--- src/rtl/sw_debounce_4b.sv ---
// Purpose: 2-flop synchronise and independently debounce four raw switch inputs, with per-bit change strobes.
// Latency: input steady from edge k gives a new a..d level at edge k+2+DEBOUNCE_CYCLES; strobe lasts one cycle.
// Backpressure: none; free-running conditioning stage with no ready input, so outputs are always valid.
module sw_debounce_4b #(
  parameter int CNT_W           = 16,
  parameter int DEBOUNCE_CYCLES = 50000
) (
  input  logic       clk,
  input  logic       rst_n,
  input  logic [3:0] sw_in,
  output logic       a,
  output logic       b,
  output logic       c,
  output logic       d,
  output logic [3:0] chg_mask,
  output logic       changed,
  output logic       busy
);

  // Last count value before a new level is accepted.
  localparam logic [CNT_W-1:0] CNT_LAST = CNT_W'(DEBOUNCE_CYCLES - 1);

  typedef enum logic {
    ST_STABLE   = 1'b0,
    ST_COUNTING = 1'b1
  } state_e;

  logic [3:0]       sync1_q;
  logic [3:0]       sync2_q;
  logic [3:0]       stable_q;
  logic [3:0]       stable_d;
  logic [3:0]       chg_q;
  logic [3:0]       chg_d;
  logic             changed_q;
  state_e           state_q [4];
  state_e           state_d [4];
  logic [CNT_W-1:0] cnt_q   [4];
  logic [CNT_W-1:0] cnt_d   [4];

  // Two-flop synchroniser; sw_in is asynchronous to clk, only sync2_q is used downstream.
  always_ff @(posedge clk or negedge rst_n) begin
    if (!rst_n) begin
      sync1_q <= '0;
      sync2_q <= '0;
    end else begin
      sync1_q <= sw_in;
      sync2_q <= sync1_q;
    end
  end

  // Next-state logic for the four identical per-bit debounce FSMs.
  always_comb begin
    stable_d = stable_q;
    chg_d    = '0;
    for (int i = 0; i < 4; i++) begin
      state_d[i] = state_q[i];
      cnt_d[i]   = cnt_q[i];
      case (state_q[i])
        ST_STABLE: begin
          if (sync2_q[i] != stable_q[i]) begin
            if (DEBOUNCE_CYCLES == 1) begin
              // A single matching cycle is enough: accept without counting.
              stable_d[i] = sync2_q[i];
              chg_d[i]    = 1'b1;
            end else begin
              cnt_d[i]   = CNT_W'(1);
              state_d[i] = ST_COUNTING;
            end
          end
        end
        ST_COUNTING: begin
          if (sync2_q[i] == stable_q[i]) begin
            // Input bounced back before qualifying: drop the attempt silently.
            cnt_d[i]   = '0;
            state_d[i] = ST_STABLE;
          end else if (cnt_q[i] == CNT_LAST) begin
            stable_d[i] = sync2_q[i];
            chg_d[i]    = 1'b1;
            cnt_d[i]    = '0;
            state_d[i]  = ST_STABLE;
          end else begin
            cnt_d[i] = cnt_q[i] + CNT_W'(1);
          end
        end
        default: begin
          cnt_d[i]   = '0;
          state_d[i] = ST_STABLE;
        end
      endcase
    end
  end

  // State, counter, stable-level and strobe registers; reset aborts any qualification in progress.
  always_ff @(posedge clk or negedge rst_n) begin
    if (!rst_n) begin
      stable_q  <= '0;
      chg_q     <= '0;
      changed_q <= 1'b0;
      for (int i = 0; i < 4; i++) begin
        state_q[i] <= ST_STABLE;
        cnt_q[i]   <= '0;
      end
    end else begin
      stable_q  <= stable_d;
      chg_q     <= chg_d;
      changed_q <= |chg_d;
      for (int i = 0; i < 4; i++) begin
        state_q[i] <= state_d[i];
        cnt_q[i]   <= cnt_d[i];
      end
    end
  end

  // Busy whenever any bit has a level change under qualification.
  always_comb begin
    busy = 1'b0;
    for (int i = 0; i < 4; i++) begin
      busy = busy | (|cnt_q[i]);
    end
  end

  assign a        = stable_q[3];
  assign b        = stable_q[2];
  assign c        = stable_q[1];
  assign d        = stable_q[0];
  assign chg_mask = chg_q;
  assign changed  = changed_q;

endmodule

--- config.mk ---
export PLATFORM = ihp-sg13g2
export DESIGN_NAME = sw_debounce_4b
export DESIGN_NICKNAME = d
export VERILOG_FILES = /design/src/rtl/sw_debounce_4b.sv
export SDC_FILE = /design/constraint.sdc
export NUM_CORES = 1
export LEC_CHECK = 0
export BUFFER_PORTS_ARGS = -buffer_cell sg13g2_buf_2
export CAP_MARGIN = 20
export CORE_ASPECT_RATIO = 0.75
export CORE_UTILIZATION = 40
export CTS_CLUSTER_DIAMETER = 100
export DETAILED_ROUTE_END_ITERATION = 10
export SLEW_MARGIN = 30
export SYNTH_ARGS = -nofsm -noshare
export SYNTH_HDL_FRONTEND = slang
export SYNTH_SLANG_ARGS = --single-unit
export TNS_END_PERCENT = 50
--- constraint.sdc ---
create_clock -name clk -period 1.3 [get_ports clk]
set_input_delay 0.065 -clock clk [delete_from_list [all_inputs] [get_ports clk]]
set_output_delay 0.065 -clock clk [all_outputs]
set_load 0.02 [all_outputs]
--- ihp-sg13g2_excerpts/config.mk ---
# Some lines of ihp-sg13g2/config.mk
# The design's config.mk overrides what is set with ?=.
export DONT_USE_CELLS += \
sg13g2_lgcp_1 \
sg13g2_sighold \
sg13g2_slgcp_1 \
sg13g2_dfrbp_2
export IO_PLACER_V ?= Metal2
export IO_PLACER_H ?= Metal3
export MIN_ROUTING_LAYER    ?= Metal2
export MAX_ROUTING_LAYER    ?= Metal5
--- ihp-sg13g2_excerpts/tech.lef ---
# Some lines of ihp-sg13g2/lef/sg13g2_tech.lef
LAYER Metal2
  TYPE ROUTING ;
  DIRECTION VERTICAL ;
  PITCH 0.48 ;
  WIDTH 0.20 ;
END Metal2
LAYER Metal3
  TYPE ROUTING ;
  DIRECTION HORIZONTAL ;
  PITCH 0.42 ;
  WIDTH 0.20 ;
END Metal3
LAYER Metal4
  TYPE ROUTING ;
  DIRECTION VERTICAL ;
  PITCH 0.48 ;
  WIDTH 0.20 ;
END Metal4
LAYER Metal5
  TYPE ROUTING ;
  DIRECTION HORIZONTAL ;
  PITCH 0.42 ;
  WIDTH 0.20 ;
END Metal5
# Some lines of ihp-sg13g2/lef/sg13g2_stdcell.lef
SITE CoreSite
  CLASS CORE ;
  SIZE 0.48 BY 3.78 ;
END CoreSite
--- ihp-sg13g2_excerpts/setRC.tcl ---
# Some lines of ihp-sg13g2/setRC.tcl
# kohm/um and pF/um, for estimates until the routed wires are extracted.
set_layer_rc -layer Metal2 -resistance 2.53519E-03 -capacitance 1.69121E-04
set_layer_rc -layer Metal3 -resistance 1.54329E-03 -capacitance 1.82832E-04
set_layer_rc -layer Metal4 -resistance 6.31424E-04 -capacitance 1.66454E-04
set_layer_rc -layer Metal5 -resistance 6.84051E-04 -capacitance 8.57431E-05
set_wire_rc -signal -resistance 2.07259E-03 -capacitance 1.73072E-04
set_wire_rc -clock -resistance 2.48603E-03 -capacitance 1.44812E-04
--- ihp-sg13g2_excerpts/cells.lib ---
/* Excerpt of the cell library that the flow read, with its values unchanged. It holds, for a
   selection of cell families, the type with the most instances after synthesis (run 1). Some cells
   of the worst setup path after synthesis (run 1) are included. Delay tables are given for some
   arcs of that path, cut to the rows and columns near its slews and loads. Further tables are
   examples, with their first few index points only. Everything else is left out. */
/* ihp-sg13g2/lib/sg13g2_stdcell_typ_1p20V_25C.lib */
library (sg13g2_stdcell_typ_1p20V_25C) {
  delay_model : table_lookup;
  capacitive_load_unit (1,pf);
  leakage_power_unit : "1pW";
  time_unit : "1ns";
  voltage_unit : "1V";
  nom_temperature : 25;
  nom_voltage : 1.2;
  operating_conditions (sg13g2_stdcell_typ_1p20V_25C) {
    process : 1;
    temperature : 25;
    voltage : 1.2;
  }
  lu_table_template (TIMING_DELAY_7x7ds1) {
    variable_1 : input_net_transition;
    variable_2 : total_output_net_capacitance;
  }
  power_lut_template (passive_POWER_7x1ds1) {
    variable_1 : input_transition_time;
  }
  cell (sg13g2_a21oi_1) {
    area : 9.072;
    cell_leakage_power : 114.477;
    pin (Y) {
      direction : "output";
      function : "!((A1*A2)+B1)";
      max_capacitance : 0.3;
    }
    pin (A1) {
      direction : "input";
      capacitance : 0.00301392;
      rise_capacitance : 0.00298592;
      fall_capacitance : 0.00304192;
    }
    pin (A2) {
      direction : "input";
      capacitance : 0.00304949;
      rise_capacitance : 0.00309582;
      fall_capacitance : 0.00300316;
    }
    pin (B1) {
      direction : "input";
      capacitance : 0.00287829;
      rise_capacitance : 0.0029488;
      fall_capacitance : 0.00280779;
    }
  }
  cell (sg13g2_a21oi_2) {
    area : 14.5152;
    pin (Y) {
      direction : "output";
      function : "!((A1*A2)+B1)";
      max_capacitance : 0.6;
      timing () {
        related_pin : "A2";
        timing_sense : negative_unate;
        timing_type : combinational;
        cell_fall (TIMING_DELAY_7x7ds1) {
          index_1 ("0.174, 0.3294");
          index_2 ("0.001, 0.0468");
          values ( \
            "0.0866366, 0.20758", \
            "0.11129, 0.26087" \
          );
        }
      }
    }
    pin (A1) {
      direction : "input";
      capacitance : 0.00581304;
      rise_capacitance : 0.00575811;
      fall_capacitance : 0.00586796;
    }
    pin (A2) {
      direction : "input";
      capacitance : 0.00608028;
      rise_capacitance : 0.00617136;
      fall_capacitance : 0.0059892;
    }
    pin (B1) {
      direction : "input";
      capacitance : 0.00564011;
      rise_capacitance : 0.00578165;
      fall_capacitance : 0.00549856;
    }
  }
  cell (sg13g2_buf_2) {
    area : 9.072;
    pin (X) {
      direction : "output";
      function : "A";
      max_capacitance : 0.6;
      timing () {
        related_pin : "A";
        timing_sense : positive_unate;
        timing_type : combinational;
        cell_fall (TIMING_DELAY_7x7ds1) {
          index_1 ("0.0186, 0.0966");
          index_2 ("0.001, 0.0468, 0.078");
          values ( \
            "0.0610477, 0.122568, 0.157706", \
            "0.0973287, 0.160149, 0.195372" \
          );
        }
      }
    }
    pin (A) {
      direction : "input";
      capacitance : 0.00261926;
      rise_capacitance : 0.002663;
      fall_capacitance : 0.00257552;
    }
  }
  cell (sg13g2_dfrbpq_1) {
    area : 48.9888;
    cell_leakage_power : 510.516;
    pin (Q) {
      direction : "output";
      function : "IQ";
      max_capacitance : 0.3;
      timing () {
        related_pin : "CLK";
        timing_sense : non_unate;
        timing_type : rising_edge;
        cell_rise (TIMING_DELAY_7x7ds1) {
          index_1 ("0.0186, 0.0966, 0.174");
          index_2 ("0.001, 0.0234, 0.039");
          values ( \
            "0.156312, 0.221556, 0.264872", \
            "0.193883, 0.259702, 0.303134", \
            "0.219552, 0.28525, 0.328671" \
          );
        }
      }
    }
    pin (CLK) {
      direction : "input";
      capacitance : 0.00276968;
      rise_capacitance : 0.00296935;
      fall_capacitance : 0.00253673;
      internal_power () {
        rise_power (passive_POWER_7x1ds1) {
          index_1 ("0.0186, 0.0966");
          values ( \
            "0.0110468, 0.0106605" \
          );
        }
      }
    }
    pin (D) {
      direction : "input";
      capacitance : 0.00141962;
      rise_capacitance : 0.00140953;
      fall_capacitance : 0.00142972;
    }
    pin (RESET_B) {
      direction : "input";
      capacitance : 0.00508666;
      rise_capacitance : 0.00509659;
      fall_capacitance : 0.00507838;
    }
    ff (IQ,IQN) {
      clear : "RESET_B'";
      clocked_on : "CLK";
      next_state : "D";
    }
  }
  cell (sg13g2_nand2_1) {
    area : 7.2576;
    cell_leakage_power : 81.2456;
    pin (Y) {
      direction : "output";
      function : "!(A*B)";
      max_capacitance : 0.3;
    }
    pin (A) {
      direction : "input";
      capacitance : 0.00288593;
      rise_capacitance : 0.00292764;
      fall_capacitance : 0.00284422;
    }
    pin (B) {
      direction : "input";
      capacitance : 0.00297812;
      rise_capacitance : 0.00309603;
      fall_capacitance : 0.0028602;
    }
  }
  cell (sg13g2_nand4_1) {
    area : 10.8864;
    pin (Y) {
      direction : "output";
      function : "!(A*B*C*D)";
      max_capacitance : 0.3;
      timing () {
        related_pin : "B";
        timing_sense : negative_unate;
        timing_type : combinational;
        cell_fall (TIMING_DELAY_7x7ds1) {
          index_1 ("0.0186, 0.0966");
          index_2 ("0.001, 0.0234");
          values ( \
            "0.0712232, 0.249198", \
            "0.0971045, 0.281225" \
          );
        }
      }
    }
    pin (A) {
      direction : "input";
      capacitance : 0.00287103;
      rise_capacitance : 0.00290247;
      fall_capacitance : 0.00283958;
    }
    pin (B) {
      direction : "input";
      capacitance : 0.00301034;
      rise_capacitance : 0.00310698;
      fall_capacitance : 0.00291369;
    }
    pin (C) {
      direction : "input";
      capacitance : 0.00302907;
      rise_capacitance : 0.00313842;
      fall_capacitance : 0.00291972;
    }
    pin (D) {
      direction : "input";
      capacitance : 0.00299934;
      rise_capacitance : 0.00312127;
      fall_capacitance : 0.00287742;
    }
  }
  cell (sg13g2_nor2_1) {
    area : 7.2576;
    cell_leakage_power : 82.9235;
    pin (Y) {
      direction : "output";
      function : "!(A+B)";
      max_capacitance : 0.3;
    }
    pin (A) {
      direction : "input";
      capacitance : 0.00304068;
      rise_capacitance : 0.00301218;
      fall_capacitance : 0.00306918;
    }
    pin (B) {
      direction : "input";
      capacitance : 0.00291906;
      rise_capacitance : 0.00299277;
      fall_capacitance : 0.00284534;
    }
  }
  cell (sg13g2_o21ai_1) {
    area : 9.072;
    cell_leakage_power : 126.64;
    pin (Y) {
      direction : "output";
      function : "!((A1+A2)*B1)";
      max_capacitance : 0.3;
    }
    pin (A1) {
      direction : "input";
      capacitance : 0.00337155;
      rise_capacitance : 0.00346418;
      fall_capacitance : 0.00327892;
    }
    pin (A2) {
      direction : "input";
      capacitance : 0.0033406;
      rise_capacitance : 0.00352754;
      fall_capacitance : 0.00315366;
    }
    pin (B1) {
      direction : "input";
      capacitance : 0.00320963;
      rise_capacitance : 0.00329962;
      fall_capacitance : 0.00311964;
    }
  }
}
---- Word level (Yosys, flattened, before mapping) ----
Index checks and enable logic that the tools add are counted.
word-level totals
  bits in latches ......................... 0
  memories kept ........................... 0
  output and inout bits ................... 10
  word-level logic and storage cells ...... 100
  ROM bits ................................ 0
  register bits after elaboration ......... 85
  bits in writable memories ............... 0
operators by class
  muxes and demuxes ....................... 44
  add/sub/neg operators ................... 4
  reductions and logical operators ........ 9
  multiply operators ...................... 0
  equal/unequal tests ..................... 16
  divide/modulo/power cells ............... 0
  shift operators ......................... 0
  $lt $le $gt $ge ......................... 0
  bitwise operators ....................... 11
operator list
  kind                   count
  $mux 16                12
  $pmux 16 s2            4
  $add 16x1->16 const B  4
  $eq 16x16->1 const B   4
  $reduce_or 16->1       4
  $mux 1                 24
  $reduce_and 3->1       4
  $ne 2x2->1 const B     4
  $not 1->1              8
  $pmux 1 s2             4
  $eq 1x1->1             4
  $ne 1x1->1             4
  $reduce_or 4->1        1
  $or 1x1->1             3

---- Logic depth before layout (Yosys ltp) ----
Gate-level depths: netlist (run 1).
  word-level depth ........................ 5
  mapped depth ............................ 7
  depth with buffers taken out ............ 5

---- Worst setup path after synthesis (run 1) ----
OpenSTA, ideal clock, no wires.
  path type ............................... flip-flop to flip-flop
  from .................................... register cnt_q[1] in the netlist's numbering
  to ...................................... register cnt_q[9] in the netlist's numbering
  buffers on the path ..................... 2
  required time ........................... 1.181 ns
  arrival ................................. 1.026 ns
  slack ................................... 0.155 ns
  cell stages (with the launch flop) ...... 8
  path through ............................ dfrbpq_1 > buf_8 > nand4_1 > buf_2 > nor4_1 > a21oi_2 > a21o_1 > a21o_1
between the ends
  cells in the longest elaborated chain, start to end .. 4
  elaborated cells on any way between the ends .. 5
  classes of those cells .................. 1 x add/sub; 1 x eq/ne; 3 x mux
RTL lines
  item                                                  line    text
  from (decl)                                           37      logic [CNT_W-1:0] cnt_q [4];
  from (signal, indexed assignment)                     109     cnt_q[i] <= cnt_d[i];
  $add 16x1->16 / $eq 16x16->1 (equally long branches)  82, 76
  $mux 16 (*)                                           76      end else if (cnt_q[i] == CNT_LAST) begin
  $mux 16 (*)                                           72      if (sync2_q[i] == stable_q[i]) begin
  $pmux 16 s2 (*)                                       58      case (state_q[i])
Mark *: on every way between the ends. The rest lies on a longest branch, timed or not.
A chain may end at the register's enable or synchronous reset.

---- Final worst setup path (run 1) ----
  from .................................... register cnt_q[53] in the netlist's numbering
  to ...................................... output busy
between the ends
  cells in the longest elaborated chain, start to end .. 4
RTL lines
  item                     line  text
  $reduce_or 16->1         118   busy = busy | (|cnt_q[i]);
  $or 1x1->1 (3 in a row)  118
  to (decl)                17    output logic busy
Every way passes these cells.

---- Use of the excerpt's cells after synthesis (run 1) ----
cells by type
  cell type         count  total area (sq um)
  dfrbpq_1          85     4164.0
  o21ai_1           70     635.0
  nand2_1           52     377.4
  a21oi_1           36     326.6
  nor2_1            30     217.7
  nand4_1           23     250.4
  buf_2             4      36.3
  a21oi_2           2      29.0
  other types (25)  207    2289.7
  total             509    8326.2

---- Cell delays on the worst setup path before layout (run 1) ----
OpenSTA, ideal clock, no wires.
launch
  path type ............................... flip-flop to flip-flop
  clock arrival at the launching flip-flop .. 0.0000 ns
arcs
  cell type  arc       edges         input slew (ns)  load (pF)  cell delay (ns)
  dfrbpq_1   CLK to Q  rise to rise  0.0000           0.0087     0.1698
  buf_8      A to X    rise to rise  0.0467           0.0247     0.0788
  nand4_1    B to Y    rise to fall  0.0271           0.0026     0.0866
  buf_2      A to X    fall to fall  0.0716           0.0267     0.1207
  nor4_1     C to Y    fall to rise  0.0540           0.0088     0.2011
  a21oi_2    A2 to Y   rise to fall  0.2100           0.0176     0.1386
  a21o_1     A1 to X   fall to fall  0.0907           0.0028     0.1247
  a21o_1     A2 to X   fall to fall  0.0277           0.0014     0.1054
at the end point
  arrival ................................. 1.0258 ns
  required time ........................... 1.1811 ns
  slack ................................... 0.1553 ns

==> summary.md, run 1 <==
| Metric | Value |
|---|---|
| Slew headroom | `90.6%` |
| HP Class | `reg2reg` |
| Fraction of layout cells with a size suffix above 1 | `14.8%` |
| Worst setup margin | `-73.7 ps` |
| Top cell family by delay on the critical path | `simple AND/OR/NAND/NOR gates` |
| Core area | `20100 sq um` |
| Routed Antenna Nets | `0` |
| Pins over their fanout limit | `1` |
| R2R Path Start | `cnt_q[48]` |
| Final Cycle Share | `106%` |
| Worst slew pin tran | `235 ps` |
| RSZ-0062 raised after global routing | `yes` |
| DR vias | `3969` |
| Worst Setup End Kind | `primary output` |
| Vias in the first global route | `3916` |
| Synthesized instance count | `509` |
| Power Total | `6.60 mW` |
| Static Leak | `705 nW` |
| First-pass GRT wire length | `23.7 mm` |
| CP peak stage delay | `230 ps` |
| Synth Cell Area | `8330 sq um` |
| Most frequent cells in the layout | `buf_1 (80), o21ai_1 (70), dfrbpq_1 (67)` |
| Slowest-stage cell, CP | `or4_1` |
| GRT Residual Overflow | `0` |
| Crit Path Class | `reg2out` |
| Hold Crit Depth | `0` |
| Final #Nets | `600` |
| Clock Skews | `4.29 ps` |
| Post-Syn Nets | `515` |
| R2r setup slk | `40 ps` |
| Main synth FF type | `dfrbpq_1` |
| Row count | `32` |
| Overall die width | `202 microns` |
| CTS clock-pin slew for the worst setup and hold paths | `30 ps` |
| Drt initial violations | `217` |
| Largest net degree at the start of global routing | `17` |
| R2R depth | `7` |
| Worst skew pair latency | `300 ps` |
| Critical-path cell list | `or4_1, or2_2, nor4_2, nand3_1, buf_2` |
| Sum of buffers and inverters on the critical path | `1` |
| Metal4 wire length | `241 microns` |
| # setup viols final | `1` |
| Max VDD drop | `13.2 mV` |
| N_taps | `0` |
| Area growth, synth to finish | `17.0%` |
| Final count of pins violating max slew | `0` |
| Clk sink count | `85` |
| Cts bufs inserted | `17` |
| DIE HEIGHT | `160 microns` |
| Max Cap Viol | `0` |
| Sequential area share after synthesis | `50.0%` |
| CTS root buf | `buf_8` |
| Pwr Density | `677 nW/um^2` |
| Top achievable clock speed | `728 MHz` |
| Routed wire length | `14.5 mm` |
| Distinct cells, synth | `33` |
| Initial antenna violation count | `0` |
| Violated checks | `fanout limit, setup timing` |
| Yosys reg bits | `85` |
| Global Route Usage Sum | `6.21%` |
| Mean Syn Cell Area | `16.4 sq um` |
| # IOs | `16` |
| CTS tree | `built` |
| CP Launch Type | `flop` |
| Worst Hold Path EP | `sync2_q[3]` |
| Die area | `32200 sq um` |
| Antenna cells | `0` |
| Metal3 wire len | `6.42 mm` |
| Status | `complete, but fails checks` |
| Data arrival, critical path | `1310 ps` |
| Via density | `6.58` |
| RR Endpoint | `cnt_q[59]` |
| WL Metal2 | `7.83 mm` |
| Setup_tns | `-73.7 ps` |
| Initial Util | `41.4%` |
| Drt first pass iters | `4` |
| # DRC | `0` |
| Post-DR wirelength/cell | `24.0 microns` |
| Placer Congestion | `0.467` |
| Worst-path maximum fanout | `5` |
| IO buf count | `15` |
| Most common cell after layout, fill and taps aside | `buf_1` |
| Min cycle time layout | `1370 ps` |
| DP HPWL | `10.3 mm` |
| Critical Path RT | `1240 ps` |
| Synthesis Warnings | `1` |
| H-Tree Depth | `4` |
| CTS Buffer Depth | `2` |
| Fin. Hold Viols | `0` |
| Hold Path Origin | `sync1_q[3]` |
[power breakdown]
part           internal, mW  switching, mW  total, mW
clock network          1.87          0.848       2.71
logic                0.0914          0.162      0.254
registers              3.59         0.0370       3.63
[cells by family after synthesis]
kind of cell,after synthesis,share of synthesized area (%)
compound gates,120,13.7
xor+xnor,12,2.09
buf+inv,59,7.06
flops,85,50.0
mux,5,1.09
simple gates,228,26.0
[worst reg2reg max path, stage by stage (launching register included)]
cell and delay [ps]:
dfrbpq_1 250, nand4_1 150, buf_2 150, nor4_2 180, buf_1 160, a21oi_1 90, o21ai_1 110, o21ai_1 60
[stage by stage]
step / hold WS, ps / instances / setup slack, ps / area, sq um / utilization, %
6_report: 192 / 603 / -73.7 / 9740 / 48.5
2_1_floorplan: 97.2 / 509 / 155 / 8330 / -
5_1_grt: 195 / 603 / -177 / 9740 / 48.5
4_1_cts: 192 / 597 / -129 / 9620 / 47.9
3_5_place_dp: 158 / 552 / -6.54 / 8510 / 42.4
3_3_place_gp: 157 / 552 / -4.03 / 8510 / 42.4
[layer usage]
| layer | up-vias | global-route usage, % | part of all wire, % |
|---|---|---|---|
| Metal1 | 2057 | - | - |
| Metal2 | 1841 | 15.1 | 54 |
| Metal3 | 71 | 10.2 | 44 |
| Metal4 | 0 | 0 | 1.7 |
| Metal5 | - | 0 | 0 |
[worst max path at each step]
stage,startpoint,to,slack [ps],depth (start not counted)
6_report,cnt_q[53],busy,-70,5
5_1_grt,cnt_q[34],busy,-180,6
4_1_cts,cnt_q[35],busy,-130,6
3_5_place_dp,cnt_q[34],busy,-7,6
3_3_place_gp,cnt_q[34],busy,-4,6
2_1_floorplan,cnt_q[1],cnt_q[9],160,7
[repair_timing]
action / in CTS / in global routing
endpoints found under the setup margin: 1 / 30
hold buffers: 5 / 0
endpoints found under the hold margin: 5 / 0
pin swaps: 13 / 14
setup buffers: 13 / 10
gates resized for setup: 26 / 17
[synthesized netlist by cell type, drive strengths merged, types with 8 or more instances]
master,n,share of area [%]
xor2,11,1.9
buf,44,6.1
nand2,52,4.5
nand4,23,3.0
o21ai,70,7.6
a21oi,38,4.3
nor3,12,1.5
nor4,23,3.5
nand3,42,4.6
and3,8,1.2
a21o,9,1.4
nor2,31,2.7
and2,13,1.4
dfrbpq,85,50
inv,15,0.98
[sequential cells by signal (all words and copies together), names as in the netlist]
register / cells
state_q: 4
stable_q: 4
sync2_q: 4
changed: 1
sync1_q: 4
cnt_q: 64
chg_mask: 4
[area by class of cell]
| cell class | count | area, sq um |
|---|---|---|
| fill | 1150 | 10300 |
| timing repair buffer | 110 | 909 |
| sequential | 85 | 4200 |
| clock inverter | 11 | 59.9 |
| clock buffer | 17 | 749 |
| multi-input combinational | 365 | 3750 |
| inverter | 15 | 81.6 |
(Power assumes the default switching activity.)
==> inputs of run 2 (changes only) <==
--- a/config.mk
+++ b/config.mk
@@ -6,8 +6,8 @@
 export NUM_CORES = 1
 export LEC_CHECK = 0
 export BUFFER_PORTS_ARGS = -buffer_cell sg13g2_buf_2
-export CAP_MARGIN = 20
 export CORE_ASPECT_RATIO = 0.75
+export CORE_MARGIN = 17
 export CORE_UTILIZATION = 40
 export CTS_CLUSTER_DIAMETER = 100
 export DETAILED_ROUTE_END_ITERATION = 10
==> summary.md, run 2 (synthesis gave the netlist of run 1 again) <==
| Metric | Value |
|---|---|
| Status | `complete, but fails checks` |
| Violated checks | `fanout limit, setup timing` |
| Final Core Density | `47.8%` |
| Row count | `32` |
| Worst slew pin tran | `255 ps` |
| # IOs | `16` |
| Largest Register | `cnt_q` |
| WL Metal2 | `7.38 mm` |
| Post-route cell area | `9590 sq um` |
| Initial antenna violation count | `0` |
| Max VDD drop | `7.52 mV` |
| Fin. Hold Viols | `0` |
| Clock Skews | `6.97 ps` |
| GRT Residual Overflow | `0` |
| Overall die width | `201 microns` |
| R2r setup slk | `30 ps` |
| Clk sink count | `85` |
| HP Class | `in2async` |
| Layout Cells excl Fill | `593` |
| H-Tree Depth | `4` |
| R2R Path Start | `cnt_q[50]` |
| Hold_ws | `12.6 ps` |
| Vias in the first global route | `3700` |
| # DRC | `0` |
| Routed Antenna Nets | `0` |
| Worst setup margin | `-124 ps` |
| Worst setup path endpoint | `busy` |
| CP dominant cell by count | `nor4_2` |
| Global Route Usage Sum | `6.05%` |
| Metal4 wire length | `433 microns` |
| Most frequent cells in the layout | `dfrbpq_1 (73), buf_1 (73), o21ai_1 (70)` |
| Largest net degree at the start of global routing | `17` |
| Die area | `31900 sq um` |
| Worst Setup End Kind | `primary output` |
| Critical Path Start | `cnt_q[27]` |
| Placer Congestion | `0.468` |
| Cts bufs inserted | `17` |
| R2R depth | `7` |
| Sum of buffers and inverters on the critical path | `1` |
| IO buf count | `15` |
| # setup viols final | `1` |
| Worst-path maximum fanout | `2` |
| Metal3 wire len | `6.46 mm` |
| Power Total | `6.59 mW` |
| Drt first pass iters | `4` |
| CTS Buffer Depth | `2` |
| Pins over their fanout limit | `1` |
| Max Cap Viol | `0` |
| Crit Path Class | `reg2out` |
| Fraction of layout cells with a size suffix above 1 | `12.8%` |
| Setup_tns | `-124 ps` |
| Crit path depth | `6` |
| Slowest-stage cell, CP | `nor4_2` |
| Top cell family by delay on the critical path | `simple AND/OR/NAND/NOR gates` |
| Static Leak | `714 nW` |
| Final #Nets | `590` |
| Critical-path cell list | `nor4_2, nand2_2, or3_1, nor4_2, nand3_1, buf_2` |
| Final count of pins violating max slew | `0` |
| Placed cells | `550` |
| DIE HEIGHT | `159 microns` |
| Top achievable clock speed | `702 MHz` |
| DP HPWL | `10.2 mm` |
| Placement Cell Area | `8480 sq um` |
| Top Layer Used | `Metal4` |
| Core area | `20100 sq um` |
| Max FFs per register | `64` |
| Via density | `6.59` |
| RR Endpoint | `cnt_q[56]` |
| Final Cycle Share | `110%` |
| CTS root buf | `buf_8` |
| Data arrival, critical path | `1360 ps` |
| Antenna cells | `0` |
| Initial Util | `41.4%` |
| Slew headroom | `89.8%` |
| Area growth, synth to finish | `15.2%` |
| CP peak stage delay | `210 ps` |
| Drt initial violations | `264` |
| Setup WS pre-CTS | `-10.1 ps` |
| Min cycle time layout | `1420 ps` |
| Post-DR wirelength/cell | `24.1 microns` |
| First-pass GRT wire length | `22.8 mm` |
| RSZ-0062 raised after global routing | `yes` |
| Routed wire length | `14.3 mm` |
| Pwr Density | `687 nW/um^2` |
| CP Launch Type | `flop` |
| CTS clock-pin slew for the worst setup and hold paths | `30 ps` |
| DR vias | `3908` |
| CTS tree | `built` |
| N_taps | `0` |
| Critical Path RT | `1240 ps` |
| Worst skew pair latency | `300 ps` |
-- run 2: timing repair --
item | CTS | global route
hold endpoints to repair | 4 | 0
gates resized for setup | 18 | 13
cloned | 0 | 0
setup buffers | 7 | 7
pin swaps | 11 | 17
endpoints found under the setup margin | 1 | 30
hold buffers | 4 | 0
-- run 2: final cells by class --
class | instances | area [sq um]
multi-input cells | 365 | 3700
flip-flops and latches | 85 | 4190
clock buffers | 17 | 749
fillers | 1151 | 10500
repair buffers | 100 | 815
inverters | 15 | 81.6
clock inverters | 11 | 59.9
-- run 2: worst min-delay path by stage --
stage	startpoint	to	slack [ps]	depth (start not counted)
after floorplan	sw_in[0]	sync1_q[0]	100	0
after global placement	sw_in[0]	sync1_q[0]	160	1
after detailed placement	sw_in[3]	sync1_q[3]	160	1
after CTS	rst_n	stable_q[2]	10	1
after global routing	rst_n	sync2_q[2]	6	1
final	rst_n	sync2_q[2]	10	1
-- run 2: metal layers --
metal	track usage, %	vias up
Metal5	0	-
Metal4	0.0409	0
Metal3	9.98	93
Metal2	14.6	1777
Metal1	-	2038
-- run 2: report_power, final --
part,total [mW],internal [mW],switching (mW)
clock,2.71,1.87,0.845
combinational,0.246,0.0876,0.158
sequential,3.63,3.59,0.0379
total,6.59,5.54,1.04
